**src/rtl/mipi_csi2_pkt_rx.sv**
```systemverilog
// -----------------------------------------------------------------------------
// mipi_csi2_pkt_rx
//
// Byte-level CSI-2 packet deframer. Takes the merged HS byte stream from the
// lane merger / SoT detector and splits it into a per-packet header record,
// a payload byte stream and a CRC verdict. The header ECC is checked but
// not corrected. The payload CRC-16 is checked. ECC and CRC errors are
// counted in saturating counters.
//
// Ports
//   clk, resetn         clock, asynchronous active-low reset
//   s_valid/s_data      input byte stream (always accepted, no backpressure)
//   s_sot               with s_valid: byte is the DI byte of a new burst
//   hdr_*               header record; hdr_valid is a one-cycle pulse and
//                       the fields hold until the next header
//   pld_valid/data/last payload bytes, one cycle after their input byte
//   crc_valid/crc_err   CRC verdict pulse (received != computed)
//   abort               one-cycle pulse: packet in progress cut by s_sot
//   ecc_err_cnt         saturating count of headers with a bad ECC
//   crc_err_cnt         saturating count of packets with a bad CRC
// -----------------------------------------------------------------------------
module mipi_csi2_pkt_rx #(
  parameter int unsigned CNT_W       = 16,
  parameter logic [5:0]  LONG_DT_MIN = 6'h10
) (
  input  logic             clk,
  input  logic             resetn,
  input  logic             s_valid,
  input  logic [7:0]       s_data,
  input  logic             s_sot,
  output logic             hdr_valid,
  output logic [1:0]       hdr_vc,
  output logic [5:0]       hdr_dt,
  output logic [15:0]      hdr_wc,
  output logic             hdr_long,
  output logic             hdr_ecc_err,
  output logic             pld_valid,
  output logic [7:0]       pld_data,
  output logic             pld_last,
  output logic             crc_valid,
  output logic             crc_err,
  output logic             abort,
  output logic [CNT_W-1:0] ecc_err_cnt,
  output logic [CNT_W-1:0] crc_err_cnt
);

  typedef enum logic [2:0] {
    IDLE,  // next byte is DI
    H1,    // next byte is WC[7:0]
    H2,    // next byte is WC[15:8]
    ECC,   // next byte is ECC
    PLD,   // payload bytes
    CRC0,  // next byte is CRC[7:0]
    CRC1   // next byte is CRC[15:8]
  } state_t;

  // CSI-2 header Hamming parity over D[23:0] = {WC[15:8], WC[7:0], DI}.
  function automatic logic [5:0] ecc_parity(input logic [23:0] d);
    logic [5:0] p;
    p[0] = d[0]^d[1]^d[2]^d[4]^d[5]^d[7]^d[10]^d[11]^d[13]^d[16]^d[20]^d[21]^d[22]^d[23];
    p[1] = d[0]^d[1]^d[3]^d[4]^d[6]^d[8]^d[10]^d[12]^d[14]^d[17]^d[20]^d[21]^d[22]^d[23];
    p[2] = d[0]^d[2]^d[3]^d[5]^d[6]^d[9]^d[11]^d[12]^d[15]^d[18]^d[20]^d[21]^d[22];
    p[3] = d[1]^d[2]^d[3]^d[7]^d[8]^d[9]^d[13]^d[14]^d[15]^d[19]^d[20]^d[21]^d[23];
    p[4] = d[4]^d[5]^d[6]^d[7]^d[8]^d[9]^d[16]^d[17]^d[18]^d[19]^d[20]^d[22]^d[23];
    p[5] = d[10]^d[11]^d[12]^d[13]^d[14]^d[15]^d[16]^d[17]^d[18]^d[19]^d[21]^d[22]^d[23];
    return p;
  endfunction

  // CRC-16 x^16+x^12+x^5+1, reflected (0x8408), one byte LSB first.
  function automatic logic [15:0] crc16_byte(input logic [15:0] crc_in,
                                             input logic [7:0]  data);
    logic [15:0] c;
    logic        fb;
    c = crc_in;
    for (int i = 0; i < 8; i++) begin
      fb = c[0] ^ data[i];
      c  = c >> 1;
      if (fb) c = c ^ 16'h8408;
    end
    return c;
  endfunction

  state_t           r_state;
  state_t           w_state_nxt;

  logic [7:0]       r_di;
  logic [7:0]       r_wc_lo;
  logic [7:0]       r_wc_hi;
  logic [15:0]      r_cnt;        // payload bytes still to come
  logic [15:0]      r_crc;        // running payload CRC
  logic [7:0]       r_rx_crc_lo;

  logic             r_hdr_valid;
  logic [1:0]       r_hdr_vc;
  logic [5:0]       r_hdr_dt;
  logic [15:0]      r_hdr_wc;
  logic             r_hdr_long;
  logic             r_hdr_ecc_err;
  logic             r_pld_valid;
  logic [7:0]       r_pld_data;
  logic             r_pld_last;
  logic             r_crc_valid;
  logic             r_crc_err;
  logic             r_abort;
  logic [CNT_W-1:0] r_ecc_cnt;
  logic [CNT_W-1:0] r_crc_cnt;

  logic [15:0]      w_wc;
  logic [5:0]       w_syndrome;
  logic             w_is_long;
  logic             w_pld_end;

  assign w_wc       = {r_wc_hi, r_wc_lo};
  // Only meaningful in ECC state, where s_data carries the ECC byte.
  assign w_syndrome = ecc_parity({r_wc_hi, r_wc_lo, r_di}) ^ s_data[5:0];
  assign w_is_long  = (r_di[5:0] >= LONG_DT_MIN);
  // Counter is loaded with WC and counts down, so WC = 16'hFFFF never wraps.
  assign w_pld_end  = (r_cnt == 16'd1);

  // ---------------------------------------------------------------------------
  // FSM: state register
  // ---------------------------------------------------------------------------
  // NOTE: clocked blocks use non-blocking (<=) so every register samples the
  // pre-edge values; combinational blocks use blocking (=).
  always_ff @(posedge clk or negedge resetn) begin
    if (!resetn) r_state <= IDLE;
    else         r_state <= w_state_nxt;
  end

  // ---------------------------------------------------------------------------
  // FSM: next state
  // ---------------------------------------------------------------------------
  always_comb begin
    // NOTE: default first so every path assigns w_state_nxt; otherwise a
    // latch is inferred.
    w_state_nxt = r_state;
    if (s_valid) begin
      if (s_sot) begin
        w_state_nxt = H1;
      end else begin
        case (r_state)
          IDLE: w_state_nxt = H1;
          H1:   w_state_nxt = H2;
          H2:   w_state_nxt = ECC;
          ECC: begin
            // A bad syndrome means WC is untrusted: drop the payload.
            if ((w_syndrome != 6'd0) || !w_is_long) w_state_nxt = IDLE;
            else if (w_wc == 16'd0)                 w_state_nxt = CRC0;
            else                                    w_state_nxt = PLD;
          end
          PLD:  if (w_pld_end) w_state_nxt = CRC0;
          CRC0: w_state_nxt = CRC1;
          CRC1: w_state_nxt = IDLE;
          default: w_state_nxt = IDLE;
        endcase
      end
    end
  end

  // ---------------------------------------------------------------------------
  // Datapath and output registers
  // ---------------------------------------------------------------------------
  always_ff @(posedge clk or negedge resetn) begin
    if (!resetn) begin
      r_di          <= '0;
      r_wc_lo       <= '0;
      r_wc_hi       <= '0;
      r_cnt         <= '0;
      r_crc         <= '0;
      r_rx_crc_lo   <= '0;
      r_hdr_valid   <= 1'b0;
      r_hdr_vc      <= '0;
      r_hdr_dt      <= '0;
      r_hdr_wc      <= '0;
      r_hdr_long    <= 1'b0;
      r_hdr_ecc_err <= 1'b0;
      r_pld_valid   <= 1'b0;
      r_pld_data    <= '0;
      r_pld_last    <= 1'b0;
      r_crc_valid   <= 1'b0;
      r_crc_err     <= 1'b0;
      r_abort       <= 1'b0;
    end else begin
      // Pulses default low, so they also drop while the input is stalled.
      r_hdr_valid <= 1'b0;
      r_pld_valid <= 1'b0;
      r_pld_last  <= 1'b0;
      r_crc_valid <= 1'b0;
      r_abort     <= 1'b0;

      if (s_valid) begin
        if (s_sot || (r_state == IDLE)) begin
          r_di    <= s_data;
          r_abort <= s_sot && (r_state != IDLE);
        end else begin
          case (r_state)
            H1: r_wc_lo <= s_data;
            H2: r_wc_hi <= s_data;
            ECC: begin
              r_hdr_valid   <= 1'b1;
              r_hdr_vc      <= r_di[7:6];
              r_hdr_dt      <= r_di[5:0];
              r_hdr_wc      <= w_wc;
              r_hdr_long    <= w_is_long;
              r_hdr_ecc_err <= (w_syndrome != 6'd0);
              r_cnt         <= w_wc;
              r_crc         <= 16'hFFFF;
            end
            PLD: begin
              r_pld_valid <= 1'b1;
              r_pld_data  <= s_data;
              r_pld_last  <= w_pld_end;
              r_crc       <= crc16_byte(r_crc, s_data);
              r_cnt       <= r_cnt - 16'd1;
            end
            CRC0: r_rx_crc_lo <= s_data;
            CRC1: begin
              r_crc_valid <= 1'b1;
              r_crc_err   <= ({s_data, r_rx_crc_lo} != r_crc);
            end
            default: ;
          endcase
        end
      end
    end
  end

  // ---------------------------------------------------------------------------
  // Saturating error counters, stepped by the registered verdict pulses
  // ---------------------------------------------------------------------------
  always_ff @(posedge clk or negedge resetn) begin
    if (!resetn) begin
      r_ecc_cnt <= '0;
      r_crc_cnt <= '0;
    end else begin
      if (r_hdr_valid && r_hdr_ecc_err && (r_ecc_cnt != {CNT_W{1'b1}}))
        r_ecc_cnt <= r_ecc_cnt + CNT_W'(1);
      if (r_crc_valid && r_crc_err && (r_crc_cnt != {CNT_W{1'b1}}))
        r_crc_cnt <= r_crc_cnt + CNT_W'(1);
    end
  end

  assign hdr_valid   = r_hdr_valid;
  assign hdr_vc      = r_hdr_vc;
  assign hdr_dt      = r_hdr_dt;
  assign hdr_wc      = r_hdr_wc;
  assign hdr_long    = r_hdr_long;
  assign hdr_ecc_err = r_hdr_ecc_err;
  assign pld_valid   = r_pld_valid;
  assign pld_data    = r_pld_data;
  assign pld_last    = r_pld_last;
  assign crc_valid   = r_crc_valid;
  assign crc_err     = r_crc_err;
  assign abort       = r_abort;
  assign ecc_err_cnt = r_ecc_cnt;
  assign crc_err_cnt = r_crc_cnt;

endmodule
```
**config.mk**
```make
export PLATFORM = ihp-sg13g2
export DESIGN_NAME = mipi_csi2_pkt_rx
export DESIGN_NICKNAME = d
export VERILOG_FILES = /design/src/rtl/mipi_csi2_pkt_rx.sv
export SDC_FILE = /design/constraint.sdc
export NUM_CORES = 1
export LEC_CHECK = 0
export ABC_AREA = 1
export BUFFER_PORTS_ARGS = -buffer_cell sg13g2_buf_2
export CAP_MARGIN = 20
export CORE_AREA = 18 18 213 158
export CTS_BUF_LIST = sg13g2_buf_4 sg13g2_buf_8 sg13g2_buf_16
export CTS_CLUSTER_SIZE = 8
export DETAILED_ROUTE_END_ITERATION = 8
export DIE_AREA = 0 0 231 176
export PLACE_DENSITY = 0.76
export SETUP_SLACK_MARGIN = 0.3
export SYNTH_ARGS = -nofsm -noshare
export SYNTH_HDL_FRONTEND = slang
export SYNTH_SLANG_ARGS = --single-unit
```
**constraint.sdc**
```tcl
create_clock -name clk -period 1.8 [get_ports clk]
set_input_delay 0 -clock clk [delete_from_list [all_inputs] [get_ports clk]]
set_output_delay 0 -clock clk [all_outputs]
set_load 0.01 [all_outputs]
```
**ihp-sg13g2_excerpts/config.mk**
```make
# Some lines of ihp-sg13g2/config.mk
# The design's config.mk overrides what is set with ?=.
export DONT_USE_CELLS += \
sg13g2_lgcp_1 \
sg13g2_sighold \
sg13g2_slgcp_1 \
sg13g2_dfrbp_2
export IO_PLACER_V ?= Metal2
export IO_PLACER_H ?= Metal3
export MIN_ROUTING_LAYER    ?= Metal2
export MAX_ROUTING_LAYER    ?= Metal5
```
**ihp-sg13g2_excerpts/tech.lef**
```lef
# Some lines of ihp-sg13g2/lef/sg13g2_tech.lef
LAYER Metal1
  TYPE ROUTING ;
  DIRECTION HORIZONTAL ;
  PITCH 0.42 ;
  WIDTH 0.16 ;
END Metal1
LAYER Metal2
  TYPE ROUTING ;
  DIRECTION VERTICAL ;
  PITCH 0.48 ;
  WIDTH 0.20 ;
END Metal2
LAYER Metal3
  TYPE ROUTING ;
  DIRECTION HORIZONTAL ;
  PITCH 0.42 ;
  WIDTH 0.20 ;
END Metal3
LAYER Metal4
  TYPE ROUTING ;
  DIRECTION VERTICAL ;
  PITCH 0.48 ;
  WIDTH 0.20 ;
END Metal4
LAYER Metal5
  TYPE ROUTING ;
  DIRECTION HORIZONTAL ;
  PITCH 0.42 ;
  WIDTH 0.20 ;
END Metal5
# Some lines of ihp-sg13g2/lef/sg13g2_stdcell.lef
SITE CoreSite
  CLASS CORE ;
  SIZE 0.48 BY 3.78 ;
END CoreSite
```
**ihp-sg13g2_excerpts/setRC.tcl**
```tcl
# Some lines of ihp-sg13g2/setRC.tcl
# Resistance in kohm and capacitance in pF, per um of wire. Final timing uses extracted values instead.
set_layer_rc -layer Metal2 -resistance 2.53519E-03 -capacitance 1.69121E-04
set_layer_rc -layer Metal3 -resistance 1.54329E-03 -capacitance 1.82832E-04
set_layer_rc -layer Metal4 -resistance 6.31424E-04 -capacitance 1.66454E-04
set_layer_rc -layer Metal5 -resistance 6.84051E-04 -capacitance 8.57431E-05
set_wire_rc -signal -resistance 2.07259E-03 -capacitance 1.73072E-04
set_wire_rc -clock -resistance 2.48603E-03 -capacitance 1.44812E-04
```
**ihp-sg13g2_excerpts/cells.lib**
```liberty
/* Excerpt of the cell library that the flow read, with its values unchanged. Cells: for some kinds
   of gate, the type with the most total area after synthesis. Some cells of the worst setup path
   after synthesis are included. Delay tables are given for some arcs of that path, cut to the rows
   and columns near its slews and loads. Where several tables fit an arc's edges, the slowest sets
   its delay; tables that set no delay on this path are left out. Further tables are examples, with
   their first few index points only. Everything else is left out. */
/* ihp-sg13g2/lib/sg13g2_stdcell_typ_1p20V_25C.lib */
library (sg13g2_stdcell_typ_1p20V_25C) {
  delay_model : table_lookup;
  capacitive_load_unit (1,pf);
  leakage_power_unit : "1pW";
  time_unit : "1ns";
  voltage_unit : "1V";
  nom_temperature : 25;
  nom_voltage : 1.2;
  operating_conditions (sg13g2_stdcell_typ_1p20V_25C) {
    process : 1;
    temperature : 25;
    voltage : 1.2;
  }
  lu_table_template (TIMING_DELAY_7x7ds1) {
    variable_1 : input_net_transition;
    variable_2 : total_output_net_capacitance;
  }
  power_lut_template (passive_POWER_7x1ds1) {
    variable_1 : input_transition_time;
  }
  cell (sg13g2_a21oi_1) {
    area : 9.072;
    cell_leakage_power : 114.477;
    pin (Y) {
      direction : "output";
      function : "!((A1*A2)+B1)";
    }
    pin (A1) {
      direction : "input";
      capacitance : 0.00301392;
      rise_capacitance : 0.00298592;
      fall_capacitance : 0.00304192;
    }
    pin (A2) {
      direction : "input";
      capacitance : 0.00304949;
      rise_capacitance : 0.00309582;
      fall_capacitance : 0.00300316;
    }
    pin (B1) {
      direction : "input";
      capacitance : 0.00287829;
      rise_capacitance : 0.0029488;
      fall_capacitance : 0.00280779;
    }
  }
  cell (sg13g2_buf_8) {
    area : 23.5872;
    pin (X) {
      direction : "output";
      function : "A";
      timing () {
        related_pin : "A";
        timing_sense : positive_unate;
        timing_type : combinational;
        cell_rise (TIMING_DELAY_7x7ds1) {
          index_1 ("0.0186, 0.0966, 0.174");
          index_2 ("0.001, 0.1872, 0.312");
          values ( \
            "0.0558704, 0.128711, 0.172578", \
            "0.0936785, 0.167695, 0.211413", \
            "0.118276, 0.194256, 0.23788" \
          );
        }
      }
    }
    pin (A) {
      direction : "input";
      capacitance : 0.00856578;
      rise_capacitance : 0.00870885;
      fall_capacitance : 0.00842272;
    }
  }
  cell (sg13g2_dfrbpq_1) {
    area : 48.9888;
    cell_leakage_power : 510.516;
    pin (Q) {
      direction : "output";
      function : "IQ";
      timing () {
        related_pin : "CLK";
        timing_sense : non_unate;
        timing_type : rising_edge;
        cell_rise (TIMING_DELAY_7x7ds1) {
          index_1 ("0.0186, 0.0966, 0.174");
          index_2 ("0.001, 0.0234, 0.039, 0.0648");
          values ( \
            "0.156312, 0.221556, 0.264872, 0.336742", \
            "0.193883, 0.259702, 0.303134, 0.374646", \
            "0.219552, 0.28525, 0.328671, 0.400172" \
          );
        }
      }
    }
    pin (CLK) {
      direction : "input";
      capacitance : 0.00276968;
      rise_capacitance : 0.00296935;
      fall_capacitance : 0.00253673;
      internal_power () {
        rise_power (passive_POWER_7x1ds1) {
          index_1 ("0.0186, 0.0966, 0.174");
          values ( \
            "0.0110468, 0.0106605, 0.0106869" \
          );
        }
      }
    }
    pin (D) {
      direction : "input";
      capacitance : 0.00141962;
      rise_capacitance : 0.00140953;
      fall_capacitance : 0.00142972;
    }
    pin (RESET_B) {
      direction : "input";
      capacitance : 0.00508666;
      rise_capacitance : 0.00509659;
      fall_capacitance : 0.00507838;
    }
    ff (IQ,IQN) {
      clear : "RESET_B'";
      clocked_on : "CLK";
      next_state : "D";
    }
  }
  cell (sg13g2_nand2_1) {
    area : 7.2576;
    cell_leakage_power : 81.2456;
    pin (Y) {
      direction : "output";
      function : "!(A*B)";
    }
    pin (A) {
      direction : "input";
      capacitance : 0.00288593;
      rise_capacitance : 0.00292764;
      fall_capacitance : 0.00284422;
    }
    pin (B) {
      direction : "input";
      capacitance : 0.00297812;
      rise_capacitance : 0.00309603;
      fall_capacitance : 0.0028602;
    }
  }
  cell (sg13g2_nand2_2) {
    area : 10.8864;
    pin (Y) {
      direction : "output";
      function : "!(A*B)";
      timing () {
        related_pin : "B";
        timing_sense : negative_unate;
        timing_type : combinational;
        cell_fall (TIMING_DELAY_7x7ds1) {
          index_1 ("0.0966, 0.174");
          index_2 ("0.001, 0.0468");
          values ( \
            "0.0573555, 0.170153", \
            "0.0707263, 0.201703" \
          );
        }
      }
    }
    pin (A) {
      direction : "input";
      capacitance : 0.00559162;
      rise_capacitance : 0.00568422;
      fall_capacitance : 0.00549903;
    }
    pin (B) {
      direction : "input";
      capacitance : 0.00571313;
      rise_capacitance : 0.00595231;
      fall_capacitance : 0.00547395;
    }
  }
  cell (sg13g2_nor3_2) {
    area : 16.3296;
    pin (Y) {
      direction : "output";
      function : "!(A+B+C)";
      timing () {
        related_pin : "C";
        timing_sense : negative_unate;
        timing_type : combinational;
        cell_rise (TIMING_DELAY_7x7ds1) {
          index_1 ("0.0966, 0.174, 0.3294");
          index_2 ("0.001, 0.0468");
          values ( \
            "0.0695274, 0.282839", \
            "0.0837911, 0.313448", \
            "0.103388, 0.372808" \
          );
        }
      }
    }
    pin (A) {
      direction : "input";
      capacitance : 0.00575969;
      rise_capacitance : 0.00569391;
      fall_capacitance : 0.00582547;
    }
    pin (B) {
      direction : "input";
      capacitance : 0.0057518;
      rise_capacitance : 0.00575015;
      fall_capacitance : 0.00575344;
    }
    pin (C) {
      direction : "input";
      capacitance : 0.00557185;
      rise_capacitance : 0.00574315;
      fall_capacitance : 0.00540054;
    }
  }
  cell (sg13g2_xnor2_1) {
    area : 14.5152;
    cell_leakage_power : 194.767;
    pin (Y) {
      direction : "output";
      function : "!(A^B)";
      timing () {
        related_pin : "B";
        timing_sense : positive_unate;
        timing_type : combinational;
        when : "A";
        cell_rise (TIMING_DELAY_7x7ds1) {
          index_1 ("0.0186, 0.0966");
          index_2 ("0.001, 0.0234, 0.039");
          values ( \
            "0.0680719, 0.134896, 0.177704", \
            "0.100331, 0.168662, 0.211868" \
          );
        }
      }
    }
    pin (A) {
      direction : "input";
      capacitance : 0.00562179;
      rise_capacitance : 0.00565498;
      fall_capacitance : 0.0055886;
    }
    pin (B) {
      direction : "input";
      capacitance : 0.00508831;
      rise_capacitance : 0.00510961;
      fall_capacitance : 0.00506701;
    }
  }
}
```
=== Use of the excerpt's cells after synthesis ===
{| class="wikitable"
|+ Instances and area
! library cell !! count !! total area (µm²)
|-
| dfrbpq_1 || 139 || 6809.4
|-
| nand2_1 || 219 || 1589.4
|-
| xnor2_1 || 88 || 1277.3
|-
| a21oi_1 || 68 || 616.9
|-
| nor3_2 || 5 || 81.6
|-
| nand2_2 || 6 || 65.3
|-
| buf_8 || 1 || 23.6
|-
| other types (20) || 446 || 3877.3
|-
| total || 972 || 14340.9
|}

=== Slew, load and delay along the worst setup path after synthesis ===
Ideal clock, no wire load.

* Kind: register to register
* Launch clock arrival: 0.0000 ns

{| class="wikitable"
|+ Arcs
! library cell !! timing arc !! edge in and out !! slew at the input (ns) !! fanout !! load capacitance (pF) !! arc delay (ns)
|-
| dfrbpq_1 || CLK to Q || rise to rise || 0.0000 || 4 || 0.0268 || 0.2220
|-
| nand2_2 || B to Y || rise to fall || 0.1168 || 2 || 0.0106 || 0.0854
|-
| nor2b_2 || A to Y || fall to rise || 0.0583 || 2 || 0.0109 || 0.0723
|-
| nand2_2 || A to Y || rise to fall || 0.0689 || 2 || 0.0106 || 0.0651
|-
| nor2b_2 || A to Y || fall to rise || 0.0524 || 2 || 0.0109 || 0.0705
|-
| nand2_2 || A to Y || rise to fall || 0.0679 || 2 || 0.0106 || 0.0648
|-
| nor2b_2 || A to Y || fall to rise || 0.0524 || 2 || 0.0109 || 0.0705
|-
| nand2_2 || A to Y || rise to fall || 0.0679 || 2 || 0.0106 || 0.0648
|-
| nor2b_2 || A to Y || fall to rise || 0.0524 || 3 || 0.0111 || 0.0712
|-
| nand3_1 || A to Y || rise to fall || 0.0688 || 4 || 0.0156 || 0.1536
|-
| nor3_2 || C to Y || fall to rise || 0.1547 || 4 || 0.0118 || 0.1336
|-
| nand3_1 || A to Y || rise to fall || 0.1273 || 1 || 0.0036 || 0.0935
|-
| buf_4 || A to X || fall to fall || 0.0723 || 4 || 0.0147 || 0.0978
|-
| nand2_2 || A to Y || fall to rise || 0.0281 || 4 || 0.0175 || 0.0476
|-
| buf_8 || A to X || rise to rise || 0.0520 || 10 || 0.0315 || 0.0840
|-
| xnor2_1 || B to Y || rise to rise || 0.0305 || 1 || 0.0014 || 0.0742
|}

* Arrival: 1.4708 ns
* Data required time: 1.6740 ns
* Setup slack: 0.2032 ns

==> impl_metrics.py <==
metrics = {
    "yosys": {
        "synth_cell_types": 27,
        "synthesis.area_um2": 14300,
        "syn-num-nets": 984,
        "yosysSeqAreaShare_pct": 47.5,
        "yosys.area.top_type_share_pct": 47.5,
        "yosysTopAreaCell": "dfrbpq_1",
        "synthTopCellsByArea": "dfrbpq_1, nand2_1, xnor2_1, a21oi_1, nor2_1",
        "yosys_warnings": 1,
        "synth-seq-cells": 139,
        "netlist_instances": 972,
        "avgSynthCellArea_um2": 14.8,
    },
    "setup_path": {
        "cp.required_ns": 2.05,
        "critPathMaxFanout": 6,
        "critPathKind": "reg2reg",
        "path_cells": "nand2_2 -> nor3_2 -> nand4_1 -> nor3_2 -> nand4_1 -> nor3_2 -> nand3_1 -> buf_2 -> buf_1 -> nand2_1 -> nand2_1 -> nand2_1",
        "crit_slowest_cell": "dfrbpq_2",
        "cp.arrival_ns": 1.93,
        "slowest_delay_ns": 0.21,
        "cp-start-kind": "flop",
        "end_kind": "flop",
    },
    "routing": {
        "wl_per_cell_um": 25.0,
        "dr_total_vias": 7449,
        "initialDrtViolationCount": 379,
        "dr.pass1.iters": 4,
        "drc_errors": 0,
        "viasPerCell": 5.86,
        "postRouteAntennaNets": 0,
        "wl_mm": 31.7,
    },
    "cts": {
        "cts.sinks": 139,
        "clk_pin_slew_worst_paths_ns": 0.03,
        "clock_latency_ns": 0.38,
        "cts_made_buffers": 49,
        "cts_tree": "built",
        "cts_root_buf": "buf_8",
        "clockBufferDepth": 3,
        "htreeDepth": 5,
    },
    "sta": {
        "finalSetupViolations": 0,
        "maxSlewViolCount": 0,
        "setup_ws_ns": 0.124,
        "timing.final.crit_share_pct": 93.1,
        "hold_viol": 0,
        "holdWs_ns": 0.237,
        "post-route-min-period_ns": 1.68,
        "rsz0062_at_grt": "yes",
        "fmax_ghz": 0.597,
        "worst_pin_slew_ns": 0.336,
        "drv_fanout": 1,
        "fin_skew_ns": 0.0192,
        "relSlewSlack_pct": 86.6,
    },
    "cells_and_area": {
        "fin_util_pct": 69.3,
        "drive_above_1_share_pct": 22.3,
        "layout_commonest_cell": "nand2_1",
        "multiInputGateArea_um2": 6830,
        "fin_cells": 1271,
        "layout_common_cells": "nand2_1, buf_1, dfrbpq_1",
        "nets": 1273,
        "seq_area_um2": 6860,
        "fillCellCount": 1217,
        "diodes": 0,
        "area_growth_pct": 27.8,
    },
    "status": {
        "violations": "max-fanout violations",
        "status": "finished with violations",
    },
    "global_routing": {
        "antenna_found_initial": 0,
        "grt_use_total_pct": 10.2,
        "overflow": 0,
        "grt_pass1_vias": 7389,
        "grt_first_pass_wirelength_mm": 48.7,
        "grt_max_degree": 17,
    },
    "floorplan": {
        "fp.dieH_um": 176,
        "start_util_pct": 54.2,
        "dieArea_um2": 40700,
        "die_w_um": 231,
        "num_io_pins": 84,
        "core_area_um2": 26500,
        "num_tap_cells": 0,
        "fp-row-count": 36,
    },
    "place": {
        "gp_congestion": 0.515,
        "io_buffer_count": 83,
        "dp.cells": 1086,
        "post-dp-hpwl_mm": 22.2,
        "dp_slack_ns": 0.0249,
    },
    "power_and_ir_drop": {
        "p_per_area_nw_per_um2": 762,
        "p_total_mw": 14.0,
        "p_leak_nw": 647,
        "peakVddDrop_mv": 45.2,
    },
    "run": {
        "maxCapViolCount": 0,
    },
    "min_path": {
        "hold_class": "in2async",
    },
}
[worst max-delay path, delay by kind of cell, from the launching register on]
kind | cells | cell delay, ns
flip-flops | 1 | 0.21
buffers and inverters | 2 | 0.24
AND/OR/NAND/NOR | 10 | 1.11
[sequential cells by signal, indices dropped and copies added (netlist names), 2 cells and up]
signal / cells
crc_err_cnt: 16
ecc_err_cnt: 16
hdr_wc: 16
r_cnt: 16
r_crc: 16
pld_data: 8
r_di: 8
r_rx_crc_lo: 8
r_wc_hi: 8
r_wc_lo: 8
hdr_dt: 6
r_state: 3
hdr_vc: 2
[cell usage after synthesis]
cell type,count
a21oi_1,68
buf_1,45
mux2_1,7
nor3_2,5
a21o_1,14
nor4_1,6
nor2_2,2
nor3_1,12
nand2b_1,7
xnor2_1,88
nand3_1,56
buf_8,1
o21ai_1,61
nor2b_2,4
nor2_1,84
nand4_1,6
dfrbpq_1,139
nor2b_1,4
nand2_2,6
a22oi_1,3
buf_2,5
inv_1,87
nand2_1,219
or2_1,1
buf_4,5
inv_2,1
xor2_1,36
[cell families after synthesis]
family / share of synthesized area, %
flip-flops: 47.5
AO/OA/AOI/OAI: 9.63
AND/OR/NAND/NOR: 22.8
multiplexers: 0.886
buffers and inverters: 6.62
XOR/XNOR: 12.6
[area by class of cell]
class | instances | area share, %
flip-flops and latches | 139 | 37.4
multi-input cells | 689 | 37.3
repair buffers | 294 | 14.1
clock buffers | 49 | 8.20
inverters | 88 | 2.69
clock inverters | 12 | 0.356
[power by group]
group	internal, mW	total, mW	switching [mW]
combinational	1.90	4.19	2.29
sequential	5.45	5.98	0.533
clock	2.65	3.79	1.14
[worst paths after layout]
path / start / end / slack [ns] / cells past startpoint
worst max-delay path: crc_err_cnt[0] / crc_err_cnt[13] / 0.12 / 12
worst min register to register: r_cnt[13] / r_cnt[13] / 0.30 / 2
min in group clk: s_data[7] / r_wc_lo[7] / 0.24 / 4
worst max register to register: crc_err_cnt[0] / crc_err_cnt[13] / 0.12 / 12
worst min-delay path: resetn / ecc_err_cnt[6] / 0.24 / 2
max in group asynchronous: resetn / r_cnt[13] / 0.94 / 5
[metrics by stage]
step           instance area [µm²]  TNS (ns)
2_1_floorplan                14400         0
3_3_place_gp                 15300         0
3_5_place_dp                 15300         0
4_1_cts                      17800         0
5_1_grt                      18300   -0.0288
6_report                     18300         0
[what timing repair did]
| action | 4_1_cts | 5_1_grt |
|---|---|---|
| gates cloned | 0 | 0 |
| gates resized for setup | 52 | 76 |
| pin swaps | 33 | 45 |
| hold buffers | 12 | 0 |
| setup buffers | 81 | 31 |
| setup endpoints to repair | 63 | 85 |
| endpoints found under the hold margin | 32 | 0 |
[layer usage]
| metal | wire, µm | global-route usage (%) | up-vias |
|---|---|---|---|
| Metal1 | - | - | 3799 |
| Metal2 | 16400 | 24.4 | 3454 |
| Metal3 | 14300 | 17.0 | 194 |
| Metal4 | 1030 | 0.109 | 2 |
| Metal5 | 0 | 0 | - |
No activity file was read; power rests on OpenSTA's default activity.
